[src/rtl/led_pkg.sv]
// Shared definitions for the LED blink sequencer family: state encodings,
// default timing parameters and the zero-duration clamp.
package led_pkg;

  localparam int LED_CLK_DIV = 25;
  localparam int LED_TIME_W  = 8;
  localparam int LED_NUM_W   = 4;

  typedef logic [1:0] state_t;

  localparam state_t ST_IDLE = 2'd0;
  localparam state_t ST_ON   = 2'd1;
  localparam state_t ST_OFF  = 2'd2;
  localparam state_t ST_GAP  = 2'd3;

  // A zero duration would never expire cleanly, so it runs as one tick.
  function automatic logic [31:0] dur_clamp(input logic [31:0] d);
    return (d == 32'd0) ? 32'd1 : d;
  endfunction

endpackage

[src/rtl/led_tick_gen.sv]
// Prescaler: one-cycle tick every CLK_DIV enabled cycles; holds while i_en
// is low and restarts from zero on i_clr.
module led_tick_gen #(
  parameter int CLK_DIV = 25
) (
  input  logic i_clk,
  input  logic i_rst,
  input  logic i_en,
  input  logic i_clr,
  output logic o_tick
);

  localparam int CW = (CLK_DIV > 1) ? $clog2(CLK_DIV) : 1;
  localparam logic [CW-1:0] LAST = CW'(CLK_DIV - 1);

  logic [CW-1:0] cnt;

  always_ff @(posedge i_clk) begin
    if (i_rst || i_clr) begin
      cnt <= '0;
    end else if (i_en) begin
      cnt <= (cnt == LAST) ? '0 : cnt + 1'b1;
    end
  end

  assign o_tick = i_en && !i_clr && (cnt == LAST);

endmodule

[src/rtl/led_blink_sequencer.sv]
// Command-driven LED sequencer: N ON/OFF blinks then a GAP, optionally looped.
// Commands are taken only in IDLE; abort returns to IDLE on the next cycle.
module led_blink_sequencer
  import led_pkg::*;
#(
  parameter int CLK_DIV = LED_CLK_DIV,
  parameter int TIME_W  = LED_TIME_W,
  parameter int NUM_W   = LED_NUM_W
) (
  input  logic              i_clk,
  input  logic              i_rst,
  input  logic              i_en,
  input  logic              i_cmd_valid,
  output logic              o_cmd_ready,
  input  logic [NUM_W-1:0]  i_cmd_count,
  input  logic [TIME_W-1:0] i_cmd_on,
  input  logic [TIME_W-1:0] i_cmd_off,
  input  logic [TIME_W-1:0] i_cmd_gap,
  input  logic              i_cmd_repeat,
  input  logic              i_abort,
  output logic              o_led,
  output logic              o_busy,
  output logic              o_done
);

  state_t state;
  state_t state_nxt;

  logic [NUM_W-1:0]  count_q;
  logic [NUM_W-1:0]  remaining;
  logic [TIME_W-1:0] on_q;
  logic [TIME_W-1:0] off_q;
  logic [TIME_W-1:0] gap_q;
  logic              rpt_q;

  logic [TIME_W-1:0] phase;
  logic [TIME_W-1:0] phase_ld;
  logic [TIME_W-1:0] on_src;
  logic [TIME_W-1:0] off_src;
  logic [TIME_W-1:0] gap_src;

  logic tick;
  logic accept;
  logic abort_act;
  logic expire;
  logic clr_presc;

  assign accept    = i_cmd_valid && o_cmd_ready;
  assign abort_act = i_abort && (state != ST_IDLE);
  assign expire    = tick && (phase == '0);
  assign clr_presc = accept || abort_act;

  led_tick_gen #(
    .CLK_DIV (CLK_DIV)
  ) u_tick_gen (
    .i_clk  (i_clk),
    .i_rst  (i_rst),
    .i_en   (i_en),
    .i_clr  (clr_presc),
    .o_tick (tick)
  );

  // State register
  always_ff @(posedge i_clk) begin
    if (i_rst) begin
      state <= ST_IDLE;
    end else begin
      state <= state_nxt;
    end
  end

  // Next-state logic; abort overrides any expiry in the same cycle.
  always_comb begin
    state_nxt = state;
    case (state)
      ST_IDLE: begin
        if (accept) begin
          state_nxt = (i_cmd_count != '0) ? ST_ON : ST_GAP;
        end
      end
      ST_ON: begin
        if (expire) begin
          state_nxt = ST_OFF;
        end
      end
      ST_OFF: begin
        if (expire) begin
          state_nxt = (remaining > NUM_W'(1)) ? ST_ON : ST_GAP;
        end
      end
      ST_GAP: begin
        if (expire) begin
          if (rpt_q) begin
            state_nxt = (count_q != '0) ? ST_ON : ST_GAP;
          end else begin
            state_nxt = ST_IDLE;
          end
        end
      end
      default: state_nxt = ST_IDLE;
    endcase
    if (abort_act) begin
      state_nxt = ST_IDLE;
    end
  end

  // Outputs
  always_comb begin
    o_cmd_ready = (state == ST_IDLE) && !i_rst;
    o_busy      = (state != ST_IDLE) && !i_rst;
    o_done      = 1'b0;
    if (!i_rst && !abort_act && (state == ST_GAP) && expire && !rpt_q) begin
      o_done = 1'b1;
    end
  end

  // On accept the latched fields are not yet valid, so load from the inputs.
  always_comb begin
    on_src  = accept ? i_cmd_on  : on_q;
    off_src = accept ? i_cmd_off : off_q;
    gap_src = accept ? i_cmd_gap : gap_q;
    phase_ld = '0;
    case (state_nxt)
      ST_ON:   phase_ld = TIME_W'(dur_clamp(32'(on_src))  - 32'd1);
      ST_OFF:  phase_ld = TIME_W'(dur_clamp(32'(off_src)) - 32'd1);
      ST_GAP:  phase_ld = TIME_W'(dur_clamp(32'(gap_src)) - 32'd1);
      default: phase_ld = '0;
    endcase
  end

  always_ff @(posedge i_clk) begin
    if (i_rst) begin
      count_q <= '0;
      on_q    <= '0;
      off_q   <= '0;
      gap_q   <= '0;
      rpt_q   <= 1'b0;
    end else if (accept) begin
      count_q <= i_cmd_count;
      on_q    <= i_cmd_on;
      off_q   <= i_cmd_off;
      gap_q   <= i_cmd_gap;
      rpt_q   <= i_cmd_repeat;
    end
  end

  always_ff @(posedge i_clk) begin
    if (i_rst || abort_act) begin
      phase <= '0;
    end else if (accept || expire) begin
      phase <= phase_ld;
    end else if (tick) begin
      phase <= phase - 1'b1;
    end
  end

  // Decrement only while more than one blink is left, so it never wraps.
  always_ff @(posedge i_clk) begin
    if (i_rst || abort_act) begin
      remaining <= '0;
    end else if (accept) begin
      remaining <= i_cmd_count;
    end else if (expire) begin
      if ((state == ST_OFF) && (remaining > NUM_W'(1))) begin
        remaining <= remaining - 1'b1;
      end else if ((state == ST_GAP) && rpt_q) begin
        remaining <= count_q;
      end
    end
  end

  always_ff @(posedge i_clk) begin
    if (i_rst) begin
      o_led <= 1'b0;
    end else begin
      o_led <= (state_nxt == ST_ON);
    end
  end

endmodule

[config.mk]
export PLATFORM = asap7
export DESIGN_NAME = led_blink_sequencer
export DESIGN_NICKNAME = d
export VERILOG_FILES = /design/src/rtl/led_pkg.sv /design/src/rtl/led_tick_gen.sv /design/src/rtl/led_blink_sequencer.sv
export SDC_FILE = /design/constraint.sdc
export NUM_CORES = 1
export LEC_CHECK = 0
export ABC_CLOCK_PERIOD_IN_PS = 430
export BUFFER_PORTS_ARGS = -buffer_cell BUFx2_ASAP7_75t_R
export CAP_MARGIN = 10
export CELL_PAD_IN_SITES_DETAIL_PLACEMENT = 1
export CELL_PAD_IN_SITES_GLOBAL_PLACEMENT = 2
export CORE_MARGIN = 2
export CORE_UTILIZATION = 36
export CORNER = TC
export CTS_BUF_LIST = BUFx8_ASAP7_75t_R
export CTS_CLUSTER_SIZE = 14
export DETAILED_ROUTE_END_ITERATION = 16
export GPL_TIMING_DRIVEN = 0
export PLACE_DENSITY = 0.85
export SYNTH_ARGS = -nofsm -noshare
export SYNTH_HDL_FRONTEND = slang
export SYNTH_SLANG_ARGS = --single-unit
[constraint.sdc]
# times in ps, capacitances in fF
create_clock -name i_clk -period 430 [get_ports i_clk]
set_input_delay 86 -clock i_clk [delete_from_list [all_inputs] [get_ports i_clk]]
set_output_delay 86 -clock i_clk [all_outputs]
set_load 2 [all_outputs]
==> results of run 1 <==
## how the worst min path moves through the flow
stage                  from  endpoint  slack (ps)  depth (start not counted)
5_1_grt        i_cmd_repeat     rpt_q          57                          2
2_1_floorplan      off_q[0]  off_q[0]          62                          2
3_3_place_gp       off_q[0]  off_q[0]          65                          2
4_1_cts        i_cmd_repeat     rpt_q          57                          2
3_5_place_dp       off_q[0]  off_q[0]          66                          2
6_report       i_cmd_repeat     rpt_q          58                          2
## power by group
part / internal, mW / switching (mW) / leakage, nW / total [mW]
logic: 0.0721 / 0.0663 / 35.1 / 0.139
clock network: 0.0418 / 0.0467 / 1.35 / 0.0885
registers: 0.148 / 0.00770 / 10.9 / 0.156
total: 0.262 / 0.121 / 47.4 / 0.383
## sequential cells by signal, indices dropped and copies added (netlist names)
| name | count |
|---|---|
| count_q | 4 |
| gap_q | 8 |
| o_led | 1 |
| off_q | 8 |
| on_q | 8 |
| phase | 8 |
| remaining | 4 |
| rpt_q | 1 |
| state | 2 |
| u_tick_gen.cnt | 5 |
## layout by cell type (no fill, tap or decap), drive strengths merged, types with 7 or more instances in the layout
master  netlist  final
AND3         19     19
OR3          14     14
DFFHQN       49     49
AO21         35     35
OA31          8      8
BUF          23     81
NAND2        23     23
NOR2         43     43
AND2         27     27
OA211        14     14
AND4         11     11
OA21         16     16
INV          19     22
XNOR2         7      7
AOI21        10     10
## final cells by class
| cell class | count | share of cell area (%) |
|---|---|---|
| clock buffer | 5 | 1.59 |
| clock inverter | 3 | 0.318 |
| sequential | 49 | 26.0 |
| buffer | 23 | 3.95 |
| inverter | 19 | 1.54 |
| timing repair buffer | 53 | 7.58 |
| tap | 82 | 4.35 |
| multi-input combinational | 274 | 54.7 |
## repair_timing
item | 4_1_cts | 5_1_grt
pin swaps | 4 | 5
setup endpoints to repair | 3 | 4
gates cloned | 0 | 1
setup buffers | 5 | 11
gates resized for setup | 0 | 2
## metal layers
layer / track usage, % / up-vias / wire, µm
M1: - / 1415 / -
M3: 10.9 / 111 / 536
M7: 0 / - / 0
M6: 0 / 0 / 0
M5: 1.41 / 0 / 27
M4: 1.82 / 26 / 62
M2: 12.3 / 1938 / 466
## per-stage QoR
stage               cells  worst slack [ps]
global route          508            -0.456
finish                508              10.6
floorplan             365             -7.85
global placement      483             -53.7
detailed placement    483             -56.9
CTS                   496              1.68
## kinds of logic after synthesis
logic type             after synthesis
buffers and inverters               42
AO/OA/AOI/OAI                      107
XOR/XNOR                            10
AND/OR/NAND/NOR                    157
flip-flops                          49
==> metrics.cfg, run 1 <==
[outcome]
status=finished clean

[worst_hold_path]
min_path_type=in2reg

[floorplan]
dieArea_um2=239
die_w_um=15.5
num_rows=41
initial_core_util_pct=37.5
top_level_ports=38
die_height_um=15.5
core_area_um2=126

[placement]
placement.io_buffers=36
placed_area_um2=52.4
finalWeightedCongestion=0.560
dp_hpwl_um=830

[clocking]
cts_max_level=2
root_buffer=BUFx8
insertion_delay_ps=51
postCtsHoldBufs=0
clock_path_buffers=2
clkSinkCount=49
cts_tree=done
clk_pin_slew_ps=20
cts_made_buffers=5

[grt]
grt_pass1_wl_um=1710
grt_start_max_net_pins=15
grt_use_total_pct=5.45
grt_pass1_vias=3348
overflow=0

[power]
power.density_nw_per_um2=6960
p_leak_nw=47.4
total_power_mw=0.383
ir_drop_mv=2.23

[critical_path]
r2r-end=phase[4]
crit_fanout=9
ff2ff_path_depth=12
r2r_slack_ps=11
crit_path_frequent_cell=BUFx6f
setup.worst_path.class=reg2reg
arrival_ps=458
worst_setup_path_end_kind=register
cp.depth=12
r2r_start=u_tick_gen.cnt[2]
worstSetupEndpoint=phase[4]
critPathMaxStageDelay_ps=56
startpoint_type=register
slowest_stage=DFFHQNx1
cp.required_ps=469
cp_cell_sequence=AND4x2, OA211x2, BUFx6f, AO31x2, AO32x1, BUFx6f, OA211x2, OA31x2, AND4x1, BUFx6f, AND3x1, OA31x2
startpoint=u_tick_gen.cnt[2]
crit_family=compound AO/OA/AOI/OAI gates
path_buf_inv=3

[sta]
finalSetupViolations=0
fin_skew_ps=3.44
slew_headroom_pct=78.0
min_period_ps=419
finalHoldViolCount=0
period_share_pct=97.5
worst_pin_slew_ps=70.4
max_freq_mhz=2380
maxSlewViolCount=0
holdWs_ps=57.8
fin_setup_tns_ps=0

[route]
vias=3490
post_drt_wl_per_cell_um=2.15
dr.pass1.iters=3
postRouteWirelength_um=1090
route.detailed.drc=0
first_iter_violations=68
antenna_left=0
routed_via_density=6.87

[yosys]
yosysMostFrequentCell=DFFHQNx1
syn_avg_cell_area_um2=0.130
yosysWarnings=1
synth_fa_ha_area_share_pct=0
synth-simple-area-share_pct=32.4
synth_compound_area_share_pct=27.7
synth_cells=365
yosysTopAreaCellShare_pct=30.2
ys_seq_area_share_pct=30.2
synth_top_cell_by_area=DFFHQNx1
synth.distinct_cells=46
synth_area_um2=47.3
synth-seq-cells=49
synth-xor-area-share_pct=3.42
ys.flop_type=DFFHQNx1
synth.area.top_cells=DFFHQNx1 30%, NOR2x1 7.8%, AO21x1 6.1%
synthArstFlopShare_pct=0
synth_comb_area_leader=simple AND/OR/NAND/NOR gates
netlist_top_cells_count=49 x DFFHQNx1, 42 x NOR2x1, 33 x AO21x1
syn_nets=399

[job]
cap_violations=0

[finish]
syn2layout_area_growth_pct=16.2
seq_area_um2=14.3
drive_gt1_share_pct=42.0
utilization_pct=43.6
multiInputGateArea_um2=30.1
fin_area_um2=55.0
antennaDiodeCount=0
fillCellCount=813
fin_nets=459

(Power assumes the default switching activity.)
==> run 2: changes to the inputs <==
--- a/config.mk
+++ b/config.mk
@@ -14,10 +14,13 @@
 export CORE_UTILIZATION = 36
 export CORNER = TC
 export CTS_BUF_LIST = BUFx8_ASAP7_75t_R
+export CTS_CLUSTER_DIAMETER = 50
 export CTS_CLUSTER_SIZE = 14
 export DETAILED_ROUTE_END_ITERATION = 16
 export GPL_TIMING_DRIVEN = 0
-export PLACE_DENSITY = 0.85
+export PLACE_DENSITY = 0.86
 export SYNTH_ARGS = -nofsm -noshare
 export SYNTH_HDL_FRONTEND = slang
+export SYNTH_HIERARCHICAL = 1
+export SYNTH_MINIMUM_KEEP_SIZE = 0
 export SYNTH_SLANG_ARGS = --single-unit
==> run 2 against run 1 <==
Against the previous run: the flow now finishes with violations (setup timing); total power increased by 9.7%; first-iteration DRC count increased by 29%; combinational power increased by 22%; non-clock buffer count increased by 2; critical endpoint unchanged.
==> metrics.cfg, run 2 <==
[critical_path]
cp.depth=16  ; +4
crit_fanout=5  ; -4
crit_family=simple AND/OR/NAND/NOR gates
worst_setup_path_end_kind=register
worstSetupEndpoint=phase[4]
cp.required_ps=467  ; -2 ps
slowest_stage=OR4x1
r2r_start=state[0]
path_buf_inv=4  ; +1
startpoint_type=input port
startpoint=i_cmd_valid
critPathMaxStageDelay_ps=51  ; -5 ps
ff2ff_path_depth=16  ; +4
arrival_ps=544  ; +86 ps
r2r_slack_ps=-76  ; -87 ps
cp_cell_sequence=BUFx2, INVx1, OR3x1, BUFx6f, BUFx12f, NAND2x2, NOR2x2, AND3x4, AND3x4, AO32x2, OR4x1, OA211x2, OR4x1, OR3x1, AO21x1, AOI21x1
setup.worst_path.class=in2reg
r2r-end=phase[4]

[yosys]
synth_top_cell_by_area=DFFHQNx1
syn_nets=415  ; +4.0%
synth.area.top_cells=DFFHQNx1 30%, AO21x1 8.7%, NOR2x1 6.1%
ys_seq_area_share_pct=30.3  ; +0.065 points
synth_area_um2=47.2  ; -0.22%
netlist_top_cells_count=49 x DFFHQNx1, 47 x AO21x1, 33 x NOR2x1
yosysMostFrequentCell=DFFHQNx1
syn_avg_cell_area_um2=0.124  ; -4.4%
synth.distinct_cells=37  ; -20%
yosysTopAreaCellShare_pct=30.3  ; +0.065 points
synth-seq-cells=49  ; unchanged
ys.flop_type=DFFHQNx1
synthArstFlopShare_pct=0  ; unchanged
synth_cells=381  ; +4.4%
yosysWarnings=33  ; +32

[route]
route.detailed.drc=0  ; unchanged
first_iter_violations=88  ; +29%
dr.pass1.iters=4  ; +1
postRouteWirelength_um=1190  ; +8.6%
antenna_left=0  ; unchanged
post_drt_wl_per_cell_um=2.25  ; +4.7%
routed_via_density=7.09  ; +3.2%
vias=3738  ; +7.1%

[power]
ir_drop_mv=2.20  ; -1.4%
p_int_mw=0.277  ; +5.7%
seqPwrFrac_pct=38.2  ; -2.5 points
switching_share_pct=34.0  ; +2.5 points
power_frac_clock_pct=21.5  ; -1.6 points
total_power_mw=0.420  ; +9.7%
p_sw_mw=0.143  ; +18%
power.density_nw_per_um2=7450  ; +7.1%
p_leak_nw=49.6  ; +4.8%
p_comb_share_pct=40.3  ; +4.1 points

[clocking]
cts_max_level=2  ; unchanged
clock_path_buffers=2  ; unchanged
cts_made_buffers=5  ; unchanged
clk_pin_slew_ps=18  ; about the same
postCtsHoldBufs=0  ; unchanged
clkSinkCount=49  ; unchanged
insertion_delay_ps=50  ; about the same
cts_tree=done
root_buffer=BUFx8

[sta]
finalHoldViolCount=0  ; unchanged
min_period_ps=507  ; +88.0 ps
fin_skew_ps=2.77  ; -0.674 ps
finalSetupViolations=9  ; +9
rsz0062_at_grt=true
slew_headroom_pct=79.0  ; +1.0 points
max_freq_mhz=1970  ; -17%
maxSlewViolCount=0  ; unchanged
worst_pin_slew_ps=67.1  ; -3.27 ps
setup_ws_ps=-77.4  ; -88.0 ps
period_share_pct=118  ; +20 points
fin_setup_tns_ps=-552  ; -552 ps

[outcome]
violations=setup timing
status=complete, but fails checks

[finish]
drive_gt1_share_pct=40.2  ; -1.8 points
syn2layout_area_growth_pct=19.2
final_common_cell=DFFHQNx1
fillCellCount=846  ; +4.1%
fin_nets=478  ; +4.1%
utilization_pct=44.6  ; +1.1 points
final_cell_mix=48 x DFFHQNx1, 47 x AO21x1, 45 x BUFx2
fin_cells=527  ; +3.7%
antennaDiodeCount=0  ; unchanged

[floorplan]
initial_core_util_pct=37.4  ; -0.081 points
die_w_um=15.5  ; about the same
num_rows=41  ; unchanged
core_area_um2=126  ; unchanged
top_level_ports=38  ; unchanged
die_height_um=15.5  ; about the same
dieArea_um2=239  ; -0.16%

[placement]
placement.io_buffers=36  ; unchanged
dp_hpwl_um=922  ; +11%
finalWeightedCongestion=0.592  ; +5.8%
dp.cells=499  ; +3.3%
pre_cts_slack_ps=-246  ; -189 ps

[grt]
use_m3_pct=12.6  ; +1.7 points
gr-usage-m2_pct=13.4  ; +1.1 points
grt_pass1_wl_um=1900  ; +11%
grt_use_total_pct=5.99  ; +0.54 points
grt_start_max_net_pins=16  ; +1
use_m4_pct=1.32  ; -0.50 points
grt_pass1_vias=3696  ; +10%
top_usage_layer=M2
overflow=0  ; unchanged

[job]
cap_violations=0  ; unchanged

[worst_hold_path]
min_path_type=in2reg
holdPathStages=2  ; unchanged

[run 2: cell type report]
class                           count  area, µm²  share of cell area (%)
Buffer                             19       2.06                    3.65
Clock buffer                        5      0.875                    1.55
Clock inverter                      3      0.204                   0.363
Inverter                           30       1.31                    2.33
Multi-Input combinational cell    280       30.4                    53.9
Sequential cell                    49       14.3                    25.4
Tap cell                           82       2.39                    4.25
Timing Repair Buffer               59       4.81                    8.54
[run 2: stage by stage]
stage,hold WS [ps],cell area [µm²]
global route,57.5,56.3
detailed placement,68.1,53.4
finish,58.5,56.3
CTS,57.2,55.8
floorplan,63.2,48.4
global placement,66.6,53.4
[run 2: logic make-up (layout without fill, tap and decap cells)]
kind of cell / Yosys count / after routing / share of synthesized area (%)
AOI/OAI and AO/OA: 120 / 120 / 29.9
xor gates and xnor gates: 7 / 7 / 2.38
buffers and inverters: 52 / 116 / 6.64
DFF: 49 / 49 / 30.3
and+or+nand+nor: 153 / 153 / 30.9
[run 2: worst min-delay path by stage]
stage	startpoint	end	slack (ps)
6_report	i_cmd_repeat	rpt_q	59
3_5_place_dp	phase[7]	phase[7]	68
3_3_place_gp	phase[7]	phase[7]	67
5_1_grt	i_cmd_repeat	rpt_q	58
4_1_cts	i_cmd_repeat	rpt_q	57
2_1_floorplan	gap_q[0]	gap_q[0]	63
[run 2: power by group through the flow]
stage | logic (mW) | clock network (mW) | registers [mW]
5_1_grt | 0.177 | 0.0957 | 0.161
2_1_floorplan | 0.134 | 0 | 0.164
6_report | 0.169 | 0.0902 | 0.160
4_1_cts | 0.165 | 0.0910 | 0.160
3_5_place_dp | 0.157 | 0 | 0.166
3_3_place_gp | 0.156 | 0 | 0.166
[run 2: what timing repair did]
item / 4_1_cts / 5_1_grt
endpoints found under the setup margin: 16 / 9
gates resized for setup: 2 / 3
setup buffers: 20 / 3
pin swaps: 12 / 18
[run 2: routing by layer]
metal | vias up | wire length, µm
M1 | 1497 | -
M2 | 2077 | 488
M3 | 136 | 602
M4 | 28 | 63
M5 | 0 | 33
M6 | 0 | 0
M7 | - | 0
==> run 3: changes to the inputs <==
--- a/config.mk
+++ b/config.mk
@@ -8,10 +8,8 @@
 export ABC_CLOCK_PERIOD_IN_PS = 430
 export BUFFER_PORTS_ARGS = -buffer_cell BUFx2_ASAP7_75t_R
 export CAP_MARGIN = 10
-export CELL_PAD_IN_SITES_DETAIL_PLACEMENT = 1
-export CELL_PAD_IN_SITES_GLOBAL_PLACEMENT = 2
 export CORE_MARGIN = 2
-export CORE_UTILIZATION = 36
+export CORE_UTILIZATION = 55
 export CORNER = TC
 export CTS_BUF_LIST = BUFx8_ASAP7_75t_R
 export CTS_CLUSTER_DIAMETER = 50
@@ -19,6 +17,7 @@
 export DETAILED_ROUTE_END_ITERATION = 16
 export GPL_TIMING_DRIVEN = 0
 export PLACE_DENSITY = 0.86
+export SETUP_SLACK_MARGIN = 2.0
 export SYNTH_ARGS = -nofsm -noshare
 export SYNTH_HDL_FRONTEND = slang
 export SYNTH_HIERARCHICAL = 1
==> run 3 against run 2 <==
Against the previous run: the run still ends with setup timing unresolved; maximum frequency grew 1.0%; clock skew grew 1.1 ps; critical path type is now reg2reg; routed wire length shrank 13%; largest power group unchanged; cell area shrank 0.10%; total power grew 1.6%; combinational power is essentially flat; sequential cell count is the same; largest cell class unchanged; worst hold slack gained 0.55 ps; utilization grew 24 points; sequential power is essentially flat.
==> metrics.cfg, run 3 (synthesis gave the netlist of run 2 again) <==
[power]
power.density_nw_per_um2=7580  ; +1.7%
ir_drop_mv=2.44  ; +11%
switching_share_pct=33.1  ; -0.93 points
total_power_mw=0.426  ; +1.6%
seqPwrFrac_pct=37.5  ; -0.7 points
p_leak_nw=50.2  ; +1.0%
p_comb_share_pct=39.8  ; -0.5 points
p_sw_mw=0.141  ; -1.2%
p_int_mw=0.285  ; +3.0%
power_frac_clock_pct=22.6  ; +1.1 points

[route]
antenna_left=0  ; unchanged
post_drt_wl_per_cell_um=2.02  ; -10%
postRouteWirelength_um=1040  ; -13%
wl_m2_um=379  ; -22%
dr.pass1.iters=4  ; unchanged
dr_wl_m3_um=512  ; -15%
routed_via_density=7.48  ; +5.5%
first_iter_violations=97  ; +10%
route.detailed.drc=0  ; unchanged
wl_m4_um=111  ; +76%
vias=3832  ; +2.5%

[placement]
placed_area_um2=53.0  ; -0.87%
dp_hpwl_um=797  ; -14%
finalWeightedCongestion=0.576  ; -2.7%
pre_cts_slack_ps=-235  ; +10.4 ps
placement.io_buffers=36  ; unchanged

[clocking]
insertion_delay_ps=51  ; +2 ps
cts_tree=done
cts_max_level=2  ; unchanged
clock_path_buffers=2  ; unchanged
cts_made_buffers=5  ; unchanged
clkSinkCount=49  ; unchanged
clk_pin_slew_ps=19  ; about the same
root_buffer=BUFx8

[critical_path]
slowest_stage=DFFHQNx1
cp_cell_sequence=BUFx6f, NAND2x2, OR3x1, BUFx6f, BUFx12f, NAND2x2, NOR2x2, AND3x4, AND3x4, BUFx3, OR3x1, AND2x4, OA211x2, OR4x1, NOR2x2, AND5x2, OA31x2
crit_family=simple AND/OR/NAND/NOR gates
critPathMaxStageDelay_ps=55  ; +4 ps
path_buf_inv=4  ; unchanged
setup.worst_path.class=reg2reg
r2r_start=state[0]
crit_fanout=7  ; +2
worst_setup_path_end_kind=register
arrival_ps=543  ; about the same
cp.required_ps=471  ; +4 ps
startpoint_type=register
startpoint=state[0]

[sta]
worst_pin_slew_ps=67.7  ; +0.619 ps
fin_skew_ps=3.83  ; +1.06 ps
finalHoldViolCount=0  ; unchanged
period_share_pct=117  ; -1.2 points
slew_headroom_pct=78.8  ; -0.19 points
min_period_ps=502  ; -5.15 ps
holdWs_ps=59.1  ; +0.545 ps
finalSetupViolations=9  ; unchanged
setup_ws_ps=-72.3  ; +5.15 ps
rsz0062_at_grt=true
max_freq_mhz=1990  ; +1.0%
maxSlewViolCount=0  ; unchanged

[floorplan]
die_w_um=13.3  ; -14%
dieArea_um2=176  ; -26%
die_height_um=13.3  ; -14%
num_rows=33  ; -20%
top_level_ports=38  ; unchanged
core_area_um2=81.8  ; -35%
initial_core_util_pct=57.7  ; +20 points

[grt]
grt_start_max_net_pins=16  ; unchanged
grt_pass1_wl_um=1690  ; -11%
overflow=0  ; unchanged
grt_use_total_pct=7.10  ; +1.1 points
grt_pass1_vias=3485  ; -5.7%

[worst_hold_path]
min_path_type=in2reg
min_from=i_cmd_repeat

[outcome]
violations=setup timing
status=complete, but fails checks

[finish]
final_cell_mix=48 x DFFHQNx1, 47 x AO21x1, 44 x BUFx2
syn2layout_area_growth_pct=19.1
utilization_pct=68.8  ; +24 points
fin_nets=479  ; +0.21%
antennaDiodeCount=0  ; unchanged
fin_area_um2=56.2  ; -0.10%
final_common_cell=DFFHQNx1
drive_gt1_share_pct=40.8  ; +0.58 points

[job]
cap_violations=0  ; unchanged

-- run 3: power groups by stage --
stage / Sequential [mW] / Combinational (mW) / Clock (mW)
after global placement: 0.165 / 0.154 / 0
final: 0.160 / 0.170 / 0.0965
after CTS: 0.160 / 0.165 / 0.0971
after global routing: 0.161 / 0.177 / 0.102
after detailed placement: 0.166 / 0.155 / 0
after floorplan: 0.164 / 0.134 / 0
-- run 3: metal layers --
layer  vias to the layer above  track usage [%]  share of wire (%)
M5                           0             2.01                3.2
M6                           0                0                  0
M3                         261             14.5                 49
M7                           -                0                  0
M1                        1498                -                  -
M2                        2039             16.0                 37
M4                          34             1.65                 11
-- run 3: final cells by class --
class | instances | area, µm²
inverter | 30 | 1.31
timing repair buffer | 60 | 4.88
fill | 408 | 25.5
sequential | 49 | 14.3
buffer | 19 | 2.06
multi-input combinational | 280 | 30.6
clock buffer | 6 | 1.05
clock inverter | 2 | 0.160
tap | 66 | 1.92
-- run 3: final timing paths --
check | cells past startpoint | slack (ps) | to
hold reg to reg | 1 | 68 | phase[7]
setup reg to reg | 17 | -72 | phase[6]
hold / removal | 2 | 59 | rpt_q
setup / recovery | 17 | -72 | phase[6]
-- run 3: worst reg2reg max path, stage delays in order, from the launching register on --
cell	delay, ps
DFFHQNx1	55
BUFx6f	21
NAND2x2	9
OR3x1	35
BUFx6f	22
BUFx12f	17
NAND2x2	14
NOR2x2	14
AND3x4	30
AND3x4	24
BUFx3	20
OR3x1	38
AND2x4	28
OA211x2	34
OR4x1	52
NOR2x2	20
AND5x2	35
OA31x2	26
-- run 3: timing repair --
action                     CTS  global route
setup buffers               21             3
setup endpoints to repair   15             9
hold buffers                 0             0
resized for setup            4             6
pin swaps                   18            10
-- run 3: through the flow --
| step | std cells | setup TNS, ps |
|---|---|---|
| floorplan | 381 | -1233 |
| global placement | 483 | -2163 |
| detailed placement | 483 | -2190 |
| CTS | 510 | -491 |
| global route | 512 | -583 |
| finish | 512 | -481 |
